## src/rtl/multicycle_computer.sv

```systemverilog
// multicycle_computer: FSM-sequenced A/B accumulator core with a handshaked data port,
// a return stack for CALL/RET, and sticky error reporting.
module multicycle_computer #(
    parameter int DATA_W      = 8,
    parameter int ADDR_W      = 8,
    parameter int STACK_DEPTH = 8
) (
    input  logic              clk,
    input  logic              rst,
    output logic [ADDR_W-1:0] imem_addr,
    input  logic [DATA_W+6:0] imem_data,
    output logic              dmem_req,
    output logic              dmem_we,
    output logic [ADDR_W-1:0] dmem_addr,
    output logic [DATA_W-1:0] dmem_wdata,
    input  logic [DATA_W-1:0] dmem_rdata,
    input  logic              dmem_ack,
    output logic [ADDR_W-1:0] pc_out,
    output logic [DATA_W-1:0] reg_a,
    output logic [DATA_W-1:0] reg_b,
    output logic [3:0]        flags,
    output logic              halted,
    output logic [1:0]        err
);
    typedef enum logic [1:0] {FETCH, EXEC, MEM_WAIT, HALT} state_t;
    localparam int SP_W = $clog2(STACK_DEPTH) + 1;

    state_t            r_state;
    logic [DATA_W+6:0] r_ir;
    logic [ADDR_W-1:0] r_pc, r_daddr;
    logic [DATA_W-1:0] r_a, r_b;
    logic [3:0]        r_flags;
    logic [1:0]        r_err;
    logic [SP_W-1:0]   r_sp;
    logic              r_req, r_we;
    logic [ADDR_W-1:0] r_stack [STACK_DEPTH];

    logic [6:0]        w_op;
    logic [DATA_W-1:0] w_lit, w_opnd, w_res;
    logic [DATA_W:0]   w_sum;
    logic [SP_W-2:0]   w_top;
    logic              w_sub, w_logic, w_alu, w_mem, w_legal, w_jump, w_c, w_v;
    logic              w_full, w_empty, w_push;

    always_comb begin
        w_op    = r_ir[DATA_W+6:DATA_W];
        w_lit   = r_ir[DATA_W-1:0];
        w_opnd  = (w_op == 7'h0C || w_op == 7'h0D) ? w_lit : r_b;
        w_sub   = w_op == 7'h06 || w_op == 7'h0D || w_op == 7'h10;
        w_logic = w_op == 7'h08 || w_op == 7'h09 || w_op == 7'h0A;
        w_alu   = w_sub || w_logic || w_op == 7'h04 || w_op == 7'h0C;
        w_mem   = w_op inside {7'h20, 7'h21, 7'h22, 7'h23};
        w_legal = w_alu || w_mem || w_op inside {7'h00, 7'h02, 7'h03, 7'h30, 7'h31, 7'h32,
                                                 7'h33, 7'h38, 7'h39, 7'h7F};
        // The extra top bit is carry for add and borrow (A < operand) for subtract.
        w_sum   = w_sub ? {1'b0, r_a} - {1'b0, w_opnd} : {1'b0, r_a} + {1'b0, w_opnd};
        w_res   = w_op == 7'h08 ? r_a & r_b : w_op == 7'h09 ? r_a | r_b :
                  w_op == 7'h0A ? r_a ^ r_b : w_sum[DATA_W-1:0];
        w_c     = !w_logic && w_sum[DATA_W];
        w_v     = !w_logic && (w_res[DATA_W-1] != r_a[DATA_W-1]) &&
                  ((r_a[DATA_W-1] != w_opnd[DATA_W-1]) == w_sub);
        w_jump  = w_op == 7'h30 || (w_op == 7'h31 && r_flags[3]) ||
                  (w_op == 7'h32 && !r_flags[3]) || (w_op == 7'h33 && r_flags[1]);
        w_full  = r_sp == SP_W'(STACK_DEPTH);
        w_empty = r_sp == '0;
        w_top   = r_sp[SP_W-2:0] - 1'b1;
        w_push  = r_state == EXEC && w_op == 7'h38 && !w_full;
    end

    always_ff @(posedge clk)
        if (w_push) r_stack[r_sp[SP_W-2:0]] <= r_pc + 1'b1;

    always_ff @(posedge clk or posedge rst) begin
        if (rst) begin
            r_state <= FETCH;
            r_ir    <= '0;
            r_pc    <= '0;
            r_a     <= '0;
            r_b     <= '0;
            r_flags <= '0;
            r_err   <= '0;
            r_sp    <= '0;
            r_req   <= 1'b0;
            r_we    <= 1'b0;
            r_daddr <= '0;
        end else begin
            case (r_state)
                FETCH: begin
                    r_ir    <= imem_data;
                    r_state <= EXEC;
                end
                EXEC: begin
                    r_state <= FETCH;
                    r_pc    <= r_pc + 1'b1;
                    if (w_alu) r_flags <= {w_res == '0, w_res[DATA_W-1], w_c, w_v};
                    if (w_alu && w_op != 7'h10) r_a <= w_res;
                    if (w_op == 7'h02) r_a <= w_lit;
                    if (w_op == 7'h03) r_b <= w_lit;
                    if (!w_legal) r_err[0] <= 1'b1;
                    if (w_jump) r_pc <= w_lit[ADDR_W-1:0];
                    if (w_mem) begin
                        r_state <= MEM_WAIT;
                        r_pc    <= r_pc;
                        r_req   <= 1'b1;
                        r_we    <= w_op[0];
                        r_daddr <= w_op[1] ? r_b[ADDR_W-1:0] : w_lit[ADDR_W-1:0];
                    end
                    if (w_op == 7'h38) begin
                        r_pc <= w_full ? r_pc : w_lit[ADDR_W-1:0];
                        r_sp <= w_full ? r_sp : r_sp + 1'b1;
                    end
                    if (w_op == 7'h39) begin
                        r_pc <= w_empty ? r_pc : r_stack[w_top];
                        r_sp <= w_empty ? r_sp : r_sp - 1'b1;
                    end
                    if ((w_op == 7'h38 && w_full) || (w_op == 7'h39 && w_empty)) begin
                        r_err[1] <= 1'b1;
                        r_state  <= HALT;
                    end
                    if (w_op == 7'h7F) begin
                        r_pc    <= r_pc;
                        r_state <= HALT;
                    end
                end
                MEM_WAIT: if (dmem_ack) begin
                    r_req   <= 1'b0;
                    r_pc    <= r_pc + 1'b1;
                    r_state <= FETCH;
                    if (!r_we) r_a <= dmem_rdata;
                end
                default: r_state <= HALT;
            endcase
        end
    end

    assign imem_addr  = r_pc;
    assign pc_out     = r_pc;
    assign dmem_req   = r_req;
    assign dmem_we    = r_we;
    assign dmem_addr  = r_daddr;
    assign dmem_wdata = r_a;
    assign reg_a      = r_a;
    assign reg_b      = r_b;
    assign flags      = r_flags;
    assign err        = r_err;
    assign halted     = r_state == HALT;
endmodule

```

## config.mk

```make
export PLATFORM = ihp-sg13g2
export DESIGN_NAME = multicycle_computer
export DESIGN_NICKNAME = d
export VERILOG_FILES = /design/src/rtl/multicycle_computer.sv
export SDC_FILE = /design/constraint.sdc
export NUM_CORES = 1
export LEC_CHECK = 0
export CAP_MARGIN = 20
export CORE_MARGIN = 25
export CORE_UTILIZATION = 25
export CTS_CLUSTER_SIZE = 4
export DETAILED_ROUTE_END_ITERATION = 7
export DONT_BUFFER_PORTS = 1
export PLACE_DENSITY = 0.4
export SLEW_MARGIN = 20
export SYNTH_ARGS = -nofsm -noshare
export SYNTH_HDL_FRONTEND = slang
export SYNTH_SLANG_ARGS = --single-unit
```

## constraint.sdc

```tcl
create_clock -name clk -period 2.3 [get_ports clk]
set_input_delay 0.23 -clock clk [delete_from_list [all_inputs] [get_ports clk]]
set_output_delay 0.23 -clock clk [all_outputs]
set_load 0.01 [all_outputs]
```

==> impl_metrics.toml, run 1 <==
[clock_tree]
clk_latency_ns = 0.37
clkTransAtPathRegs_ns = 0.02
numCtsBuffers = 49
clock_path_buffers = 3
clkSinkCount = 125
cts_tree = "done"
cts-root-buf = "buf_8"
htreeDepth = 5

[sta]
fin_setup_tns_ns = -0.0149
slew_headroom_pct = 77.8
fin_crit_sh_pct = 101
setup_viol = 1
whs_ns = 0.0204
period_minus_slack_ns = 2.31
fmax_ghz = 0.432
finalHoldViolCount = 0
tightest_slew_ns = 0.556
slew_viol_final = 0
setup_ws_ns = -0.0149
finClkSkew_ns = 0.00749
rsz0062_at_grt = "true"
drv_fanout = 1

[global_routing]
grt_start_max_net_pins = 17
grtUsageTotal_pct = 6.00
grt_pass1_vias = 6744
gr-usage-metal2_pct = 14.2
grt_pass1_wl_mm = 53.2
metal4_usage_pct = 0.224
antenna_found_initial = 0
grt-ovfl-total = 0
gr-usage-metal3_pct = 9.98
grt.busiest_layer = "Metal2"

[routing]
remaining_drc_errors = 0
wire_per_inst_um = 34.6
dr.first_iter.drc_count = 319
dr_total_vias = 6624
vias_per_cell = 6.30
wl_mm = 36.4
postRouteAntennaNets = 0
first_pass_iters = 4

[placed_design]
dp_slack_ns = -0.0572
place.port_buffers = 0
dpl_cell_area_mm2 = 0.0142
place.gp.congestion = 0.498
dp_hpwl_mm = 28.5

[final_layout]
diodes = 0
nets = 1077
fillers = 3574
finish.instance_area_mm2 = 0.0162
drive_gt1_share_pct = 8.08
post-route-util_pct = 30.3
area_delta_synth_final_pct = 19.9

[power_and_ir_drop]
internal_power_uw = 7680
combPwrFrac_pct = 38.0
pwr-share-seq_pct = 36.4
p_leak_uw = 2.41
peakVddDrop_mv = 6.22
clkPwrFrac_pct = 25.5
p_switching_uw = 3810
sw_frac_of_total_pct = 33.2
power_density_mw_per_mm2 = 710

[worst_setup_path]
path_class = "flip-flop to flip-flop"
critPathLaunchType = "flip-flop"
critPathArrivalTime_ns = 2.56
rr_startpoint = "r_ir[13]"
end_kind = "flip-flop"
crit_required_ns = 2.54
crit_start = "r_ir[13]"
worstPathMaxFanout = 5

[outcome]
violations = "fanout limit, setup timing"
status = "finished, violations left"

[floorplan]
core_area_mm2 = 0.0535
die_h_um = 282
die_w_um = 282
initial_core_util_pct = 25.2
io_pins = 83
dieArea_mm2 = 0.0797
rows = 61
taps = 0

[synth]
synth_area_per_cell_um2 = 15.7
synth.top_cell.area_share_pct = 45.4
synth_area_mm2 = 0.0135
synth_area_leader_cell = "dfrbpq_1"
ys_types = 34
ys_seq_elements = 125
synthCells = 862
yosys_warnings = 1
synth.area.top_cells = "dfrbpq_1, a21oi_1, nor2_1, o21ai_1, buf_1"
seq_area_frac_synth_pct = 45.4

[hold_path]
hold_class = "primary input to flip-flop"
hp-start = "imem_data[12]"

[job]
cap_viol_max_count = 0
==> routing by layer <==
metal	part of all wire (%)	wire [um]
Metal2	52	18900
Metal3	46	16700
Metal4	2.3	818
Metal5	0	0
==> power groups by stage <==
stage	clock network, uW	registers (uW)	logic (uW)
after CTS	2970	4210	4300
after global placement	0	4240	4190
after global routing	3080	4280	4860
final	2930	4190	4370
after floorplan	0	3900	3220
after detailed placement	0	4230	4180
==> layout by cell type (no fill, tap or decap), drive strengths merged, types with 3 or more instances in the layout <==
cell type,n
or3,3
xnor2,23
nor4,14
and3,4
nand3,31
nor2,106
buf,214
nor3,19
a21o,16
a21oi,102
a221oi,15
o21ai,78
xor2,6
dlygate4sd3,13
tiehi,64
nand4,8
dfrbpq,125
mux4,15
nand2b,12
nand2,69
or2,6
and2,21
a22oi,8
nor2b,12
mux2,37
inv,25
==> final timing paths <==
path | endpoint | slack [ns] | cells past startpoint
min in group asynchronous | r_ir[3] | 0.18 | 1
max in group asynchronous | flags[1] | 1.53 | 3
min reg2reg | r_stack[3][2] | 0.30 | 2
min | r_ir[12] | 0.02 | 1
max reg2reg | flags[3] | -0.01 | 14
max | flags[3] | -0.01 | 14
==> cell usage after synthesis, drive strengths merged <==
master  number
or2          6
nand3b       2
or3          3
nor2b       12
inv         22
dfrbpq     125
a21o        16
mux2        37
or4          2
and2        21
nand3       31
and4         2
tiehi        1
a22oi        8
a21oi      102
xor2         6
nor3        19
mux4        15
nor4        14
xnor2       23
nand4        8
nand2       69
nand2b      12
o21ai       78
and3         4
a221oi      15
nor2       106
buf        103
==> kinds of logic after synthesis <==
group           count (synthesis)  synth area share [%]
simple gates                  311                  19.4
compound gates                219                  15.9
flops                         125                  45.4
buf+inv                       125                  6.96
mux                            52                  9.21
xor+xnor                       29                  3.12
other cells                     1                0.0538
==> stage by stage <==
stage                     power, uW  cells
final                         11500   1052
after global routing          12200   1052
after CTS                     11500   1043
after detailed placement       8420    966
after global placement         8430    966
after floorplan                7120    925
==> what timing repair did <==
item,CTS,global route
gates resized for setup,6,17
hold endpoints to repair,13,0
setup buffers,12,13
hold buffers,13,0
setup endpoints to repair,5,30
pin swaps,8,17
==> state kept, by name (all words and copies together), names as in the netlist <==
signal	flops
dmem_we	1
r_stack	64
imem_addr	8
r_ir	15
err	2
dmem_wdata	8
reg_b	8
dmem_req	1
dmem_addr	8
flags	4
r_state	2
r_sp	4
==> critical path, cell delays in order, from the launching register on <==
cell      delay [ns]
dfrbpq_2        0.21
or4_1           0.26
buf_4           0.11
o21ai_1         0.12
nand2_1         0.14
or3_1           0.18
and2_1          0.09
a221oi_1        0.14
buf_2           0.14
nand3b_1        0.09
a22oi_1         0.16
a21o_1          0.12
nand4_1         0.13
or4_1           0.24
o21ai_1         0.08
==> cell type report <==
class	instances	area, um2	area share [%]
inverters	22	120	0.740
repair buffers	178	1470	9.09
flip-flops and latches	125	6130	37.9
multi-input cells	611	6480	40.0
clock buffers	49	1500	9.29
clock inverters	3	16.3	0.101
tie cells	64	464	2.87
Power figures use the tool's default switching activity.
==> run 2, diff against run 1 <==
- PLACE_DENSITY: 0.4 -> 0.39
- clock period: 2.3 -> 2.7 ns (I/O delays scaled with it)
==> impl_metrics.toml, run 2 (synthesis gave the netlist of run 1 again) <==
[hold_path]
hp-start = "imem_data[1]"
whs_path_depth = 1
whs_endpoint = "r_ir[1]"
hold_class = "primary input to flip-flop"

[routing]
remaining_drc_errors = 0
wl_mm = 35.8
metal2_length_mm = 19.0
postRouteAntennaNets = 0
route.metal4.wl_um = 790
wire_per_inst_um = 36.2
first_pass_iters = 5
dr.first_iter.drc_count = 300
vias_per_cell = 6.53
dr_total_vias = 6453
dr_wl_metal3_mm = 16.0

[global_routing]
grtUsageTotal_pct = 5.89
grt_pass1_wl_mm = 52.1
grt_pass1_vias = 6613
grt_start_max_net_pins = 17
grt-ovfl-total = 0
antenna_found_initial = 0

[floorplan]
core_area_mm2 = 0.0535
dieArea_mm2 = 0.0797
taps = 0
die_h_um = 282
io_pins = 83
rows = 61
die_w_um = 282
initial_core_util_pct = 25.2

[sta]
finClkSkew_ns = 0.00466
fin_crit_sh_pct = 95.1
finalHoldViolCount = 0
setup_viol = 0
slew_viol_final = 0
slew_headroom_pct = 78.4
tightest_slew_ns = 0.541
drv_fanout = 1
period_minus_slack_ns = 2.57
fmax_ghz = 0.390
fin_setup_tns_ns = 0
whs_ns = 0.0330

[job]
cap_viol_max_count = 0

[clock_tree]
clk_latency_ns = 0.37
htreeDepth = 5
clkTransAtPathRegs_ns = 0.03
clkSinkCount = 125
clock_path_buffers = 3
numCtsBuffers = 49
cts_tree = "done"
cts-root-buf = "buf_8"

[worst_setup_path]
critPathArrivalTime_ns = 2.81
critPathLaunchType = "flip-flop"
rr_startpoint = "r_ir[12]"
reg2reg_slack_ns = 0.13
end_kind = "flip-flop"
path_class = "flip-flop to flip-flop"
ff2ff_path_depth = 15
r2r-end = "flags[3]"
crit_required_ns = 2.94
worstPathMaxFanout = 7

[outcome]
violations = "fanout limit"
status = "finished, violations left"

[power_and_ir_drop]
p_leak_uw = 2.44
peakVddDrop_mv = 6.23
power_density_mw_per_mm2 = 609

[placed_design]
place.port_buffers = 0
place.gp.congestion = 0.500
dp_hpwl_mm = 28.0
dpl_cell_area_mm2 = 0.0139

[final_layout]
final_common_cell = "dfrbpq_1"
finish.instance_area_mm2 = 0.0156
nets = 1013
diodes = 0
drive_gt1_share_pct = 5.67
largest_reg_flops = 64
area_delta_synth_final_pct = 15.3
layout_common_cells = "dfrbpq_1, nor2_1, buf_1"
==> run 2: cell types whose count changed in the layout (fill, tap and decap cells not counted), moves of 6 or more <==
cell and change:
dfrbpq_2 -6, buf_1 -45, dfrbpq_1 +6, dlygate4sd3_1 -6, buf_2 -10
==> run 2: layout make-up <==
cell class	instances	area, um2
sequential	125	6120
tie	64	464
fill	3624	37900
clock inverter	3	16.3
inverter	22	120
timing repair buffer	114	904
clock buffer	49	1500
multi-input combinational	611	6430
==> run 2: timing repair <==
action	4_1_cts	5_1_grt
hold buffers	7	0
setup endpoints to repair	0	5
setup buffers	0	7
hold endpoints to repair	7	0
resized for setup	0	0
==> run 2: critical path, cell delays in order (launching register included) <==
cell	delay, ns
dfrbpq_1	0.22
buf_1	0.16
nor2b_1	0.17
nand3_1	0.18
buf_1	0.11
and3_1	0.09
a221oi_1	0.23
buf_1	0.13
nor2b_1	0.04
a221oi_1	0.20
o21ai_1	0.14
a22oi_1	0.18
a21o_1	0.12
nand4_1	0.14
or4_1	0.26
o21ai_1	0.08
==> run 2: metal layers <==
metal | track usage [%] | vias to the layer above | part of all wire [%]
Metal5 | 0 | - | 0
Metal3 | 9.58 | 110 | 45
Metal1 | - | 3276 | -
Metal2 | 14.4 | 3067 | 53
Metal4 | 0.0639 | 0 | 2.2
==> run 2: worst max path at each step <==
stage / end / slack [ns] / startpoint / cells past startpoint
after floorplan: flags[3] / 0.34 / r_ir[14] / 15
after global placement: flags[0] / 0.17 / r_ir[12] / 13
after detailed placement: flags[0] / 0.13 / r_ir[12] / 13
after CTS: dmem_wdata[7] / 0.13 / r_ir[12] / 14
after global routing: flags[3] / -0.02 / r_ir[12] / 15
final: flags[3] / 0.13 / r_ir[12] / 15
==> run 2: report_power, final <==
part           internal, uW  switching (uW)  total [uW]
Sequential             3130             440        3570
Clock                  1760             741        2500
Combinational          1440            1970        3410
==> run 2: through the flow <==
step	setup WS, ns	power, uW	utilization, %	instances
after global routing	-0.0208	10100	29.1	988
final	0.133	9480	29.1	988
after CTS	0.130	9540	29.0	981
after floorplan	0.337	6070	-	925
after global placement	0.166	7020	26.0	922
after detailed placement	0.130	7000	26.0	922
==> run 3, diff against run 2 <==
- ABC_AREA: default -> 1
==> impl_metrics.toml, run 3 <==
[global_routing]
grt.busiest_layer = "Metal2"
grt-ovfl-total = 0
antenna_found_initial = 0
gr-usage-metal3_pct = 9.56
grt_start_max_net_pins = 17
grt_pass1_vias = 6517
grt_pass1_wl_mm = 48.8
grtUsageTotal_pct = 5.80
metal4_usage_pct = 0
gr-usage-metal2_pct = 14.1

[synth]
synthMuxAreaShare_pct = 1.57
synth_area_leader_cell = "dfrbpq_1"
synth_area_mm2 = 0.0127
synth.most_common_cell = "nand2_1"
seq_area_frac_synth_pct = 48.1
synth_comb_area_leader = "simple AND/OR/NAND/NOR gates"
synth.area.top_cells = "dfrbpq_1, nand2_1, o21ai_1, buf_1, inv_1"
synth-compound-area-share_pct = 18.2
synth.top_cell.area_share_pct = 48.1
synth_xor_area_share_pct = 3.31
yosys_warnings = 1
ys_types = 33
synth_area_per_cell_um2 = 14.3
synthFlopType = "dfrbpq_1"
yosys.area_share.simple_pct = 21.8
ys_seq_elements = 125
synthTopCellsByCount = "nand2_1, o21ai_1, dfrbpq_1"
synthCells = 889

[clock_tree]
cts_resized = 0
htreeDepth = 5
clk_latency_ns = 0.38
clock_path_buffers = 3
clkTransAtPathRegs_ns = 0.03
numCtsBuffers = 49
cts-root-buf = "buf_8"
cts_tree = "done"
clkSinkCount = 125

[final_layout]
final_common_cell = "nand2_1"
largest_reg_flops = 64
fillers = 3403
post-route-util_pct = 29.7
layout_common_cells = "nand2_1, o21ai_1, dfrbpq_1"
area_delta_synth_final_pct = 17.4
drive_gt1_share_pct = 7.13
finish.instance_area_mm2 = 0.0149
nets = 1049
instances_no_fill = 1024
diodes = 0

[sta]
tightest_slew_ns = 0.642
slew_headroom_pct = 74.4
finalHoldViolCount = 0
fin_setup_tns_ns = 0
drv_fanout = 1
slew_viol_final = 0
fmax_ghz = 0.416
fin_crit_sh_pct = 89.0
rsz0062_at_grt = "false"
finClkSkew_ns = 0.0196
setup_ws_ns = 0.298
setup_viol = 0
period_minus_slack_ns = 2.40

[routing]
dr_total_vias = 6198
remaining_drc_errors = 0
wl_mm = 33.1
first_pass_iters = 4
postRouteAntennaNets = 0
dr.first_iter.drc_count = 174
vias_per_cell = 6.05
wire_per_inst_um = 32.4

[power_and_ir_drop]
combPwrFrac_pct = 31.1
p_leak_uw = 2.27
sw_frac_of_total_pct = 32.9
power_density_mw_per_mm2 = 577
clkPwrFrac_pct = 28.9
pwr-share-seq_pct = 40.0
peakVddDrop_mv = 12.0
p_switching_uw = 2840
internal_power_uw = 5770

[job]
cap_viol_max_count = 0

[floorplan]
taps = 0
dieArea_mm2 = 0.0759
rows = 59
initial_core_util_pct = 25.3
die_w_um = 276
core_area_mm2 = 0.0502
io_pins = 83
die_h_um = 276

[worst_setup_path]
critPathLaunchType = "flip-flop"
crit_path_frequent_cell = "nand2_2"
cp_cell_sequence = "nand2_1, inv_1, nand3_1, buf_1, buf_1, nor2_1, a21oi_2, nand3_1, nor2b_1, nor2_1, xor2_1, xnor2_1, nand2_2, nand2_2, nand2_2, nand2_1, nand2_2, nand3_1, nand2_2, nand2_2, nand2_2, nand2_1, nand3_1, nand2_1"
cp_slowest_stage_delay_ns = 0.23
crit_required_ns = 2.95
critPathArrivalTime_ns = 2.65
crit_slowest_cell = "dfrbpq_1"
end_kind = "flip-flop"
worstPathMaxFanout = 7
path_class = "flip-flop to flip-flop"

[placed_design]
place.gp.congestion = 0.483
dpl_cell_area_mm2 = 0.0132
dp_cells = 961
dp_hpwl_mm = 26.0
dp_slack_ns = 0.366
place.port_buffers = 0

[outcome]
violations = "fanout limit"
status = "finished, violations left"

[hold_path]
hold_class = "primary input to flip-flop"
-- run 3: stage by stage --
| step | power (uW) | hold WS (ns) |
|---|---|---|
| 2_1_floorplan | 5330 | 0.265 |
| 3_3_place_gp | 6190 | 0.278 |
| 3_5_place_dp | 6160 | 0.280 |
| 4_1_cts | 8690 | 0.00117 |
| 5_1_grt | 9160 | 0.0103 |
| 6_report | 8610 | 0.0236 |
-- run 3: cell families (layout without fill, tap and decap cells) --
| kind of cell | Yosys count | count (layout) |
|---|---|---|
| buf+inv | 137 | 209 |
| flops | 125 | 125 |
| mux | 11 | 11 |
| simple gates | 345 | 345 |
| compound gates | 241 | 241 |
| xor+xnor | 29 | 29 |
| other cells | 1 | 64 |
-- run 3: critical path: cells and delay by family, from the launching register on --
family,cells,cell delay (ns)
flops,1,0.23
buf+inv,3,0.41
xor+xnor,2,0.31
compound gates,1,0.06
simple gates,18,1.27
-- run 3: power groups by stage --
stage	Sequential, uW	Combinational (uW)	Clock (uW)
after floorplan	3290	2040	0
after global placement	3490	2700	0
after detailed placement	3490	2670	0
after CTS	3470	2700	2530
after global routing	3510	3040	2620
final	3440	2680	2490
-- run 3: repair_timing --
item / in CTS / in global routing
hold endpoints to repair: 11 / 0
setup buffers: 0 / 0
hold buffers: 11 / 0
-- run 3: worst paths after layout --
kind	startpoint	endpoint	slack, ns	depth (start not counted)
hold reg to reg	r_stack[3][5]	r_stack[3][5]	0.28	2
min in group asynchronous	rst	r_ir[14]	0.19	1
max in group asynchronous	rst	dmem_wdata[6]	1.83	4
hold / removal	imem_data[5]	r_ir[5]	0.02	2
setup / recovery	r_ir[11]	flags[0]	0.30	24
setup reg to reg	r_ir[11]	flags[0]	0.30	24
-- run 3: final cells by class --
type | count | area [um2] | area share [%]
clock inverters | 3 | 16.3 | 0.109
multi-input cells | 626 | 5700 | 38.2
inverters | 71 | 388 | 2.60
flip-flops and latches | 125 | 6120 | 41.0
tie cells | 64 | 464 | 3.11
repair buffers | 86 | 728 | 4.87
clock buffers | 49 | 1500 | 10.1
-- run 3: metal layers --
| metal | vias to the layer above | wire (um) |
|---|---|---|
| Metal3 | 80 | 15100 |
| Metal1 | 3240 | - |
| Metal5 | - | 0 |
| Metal2 | 2878 | 17500 |
| Metal4 | 0 | 539 |
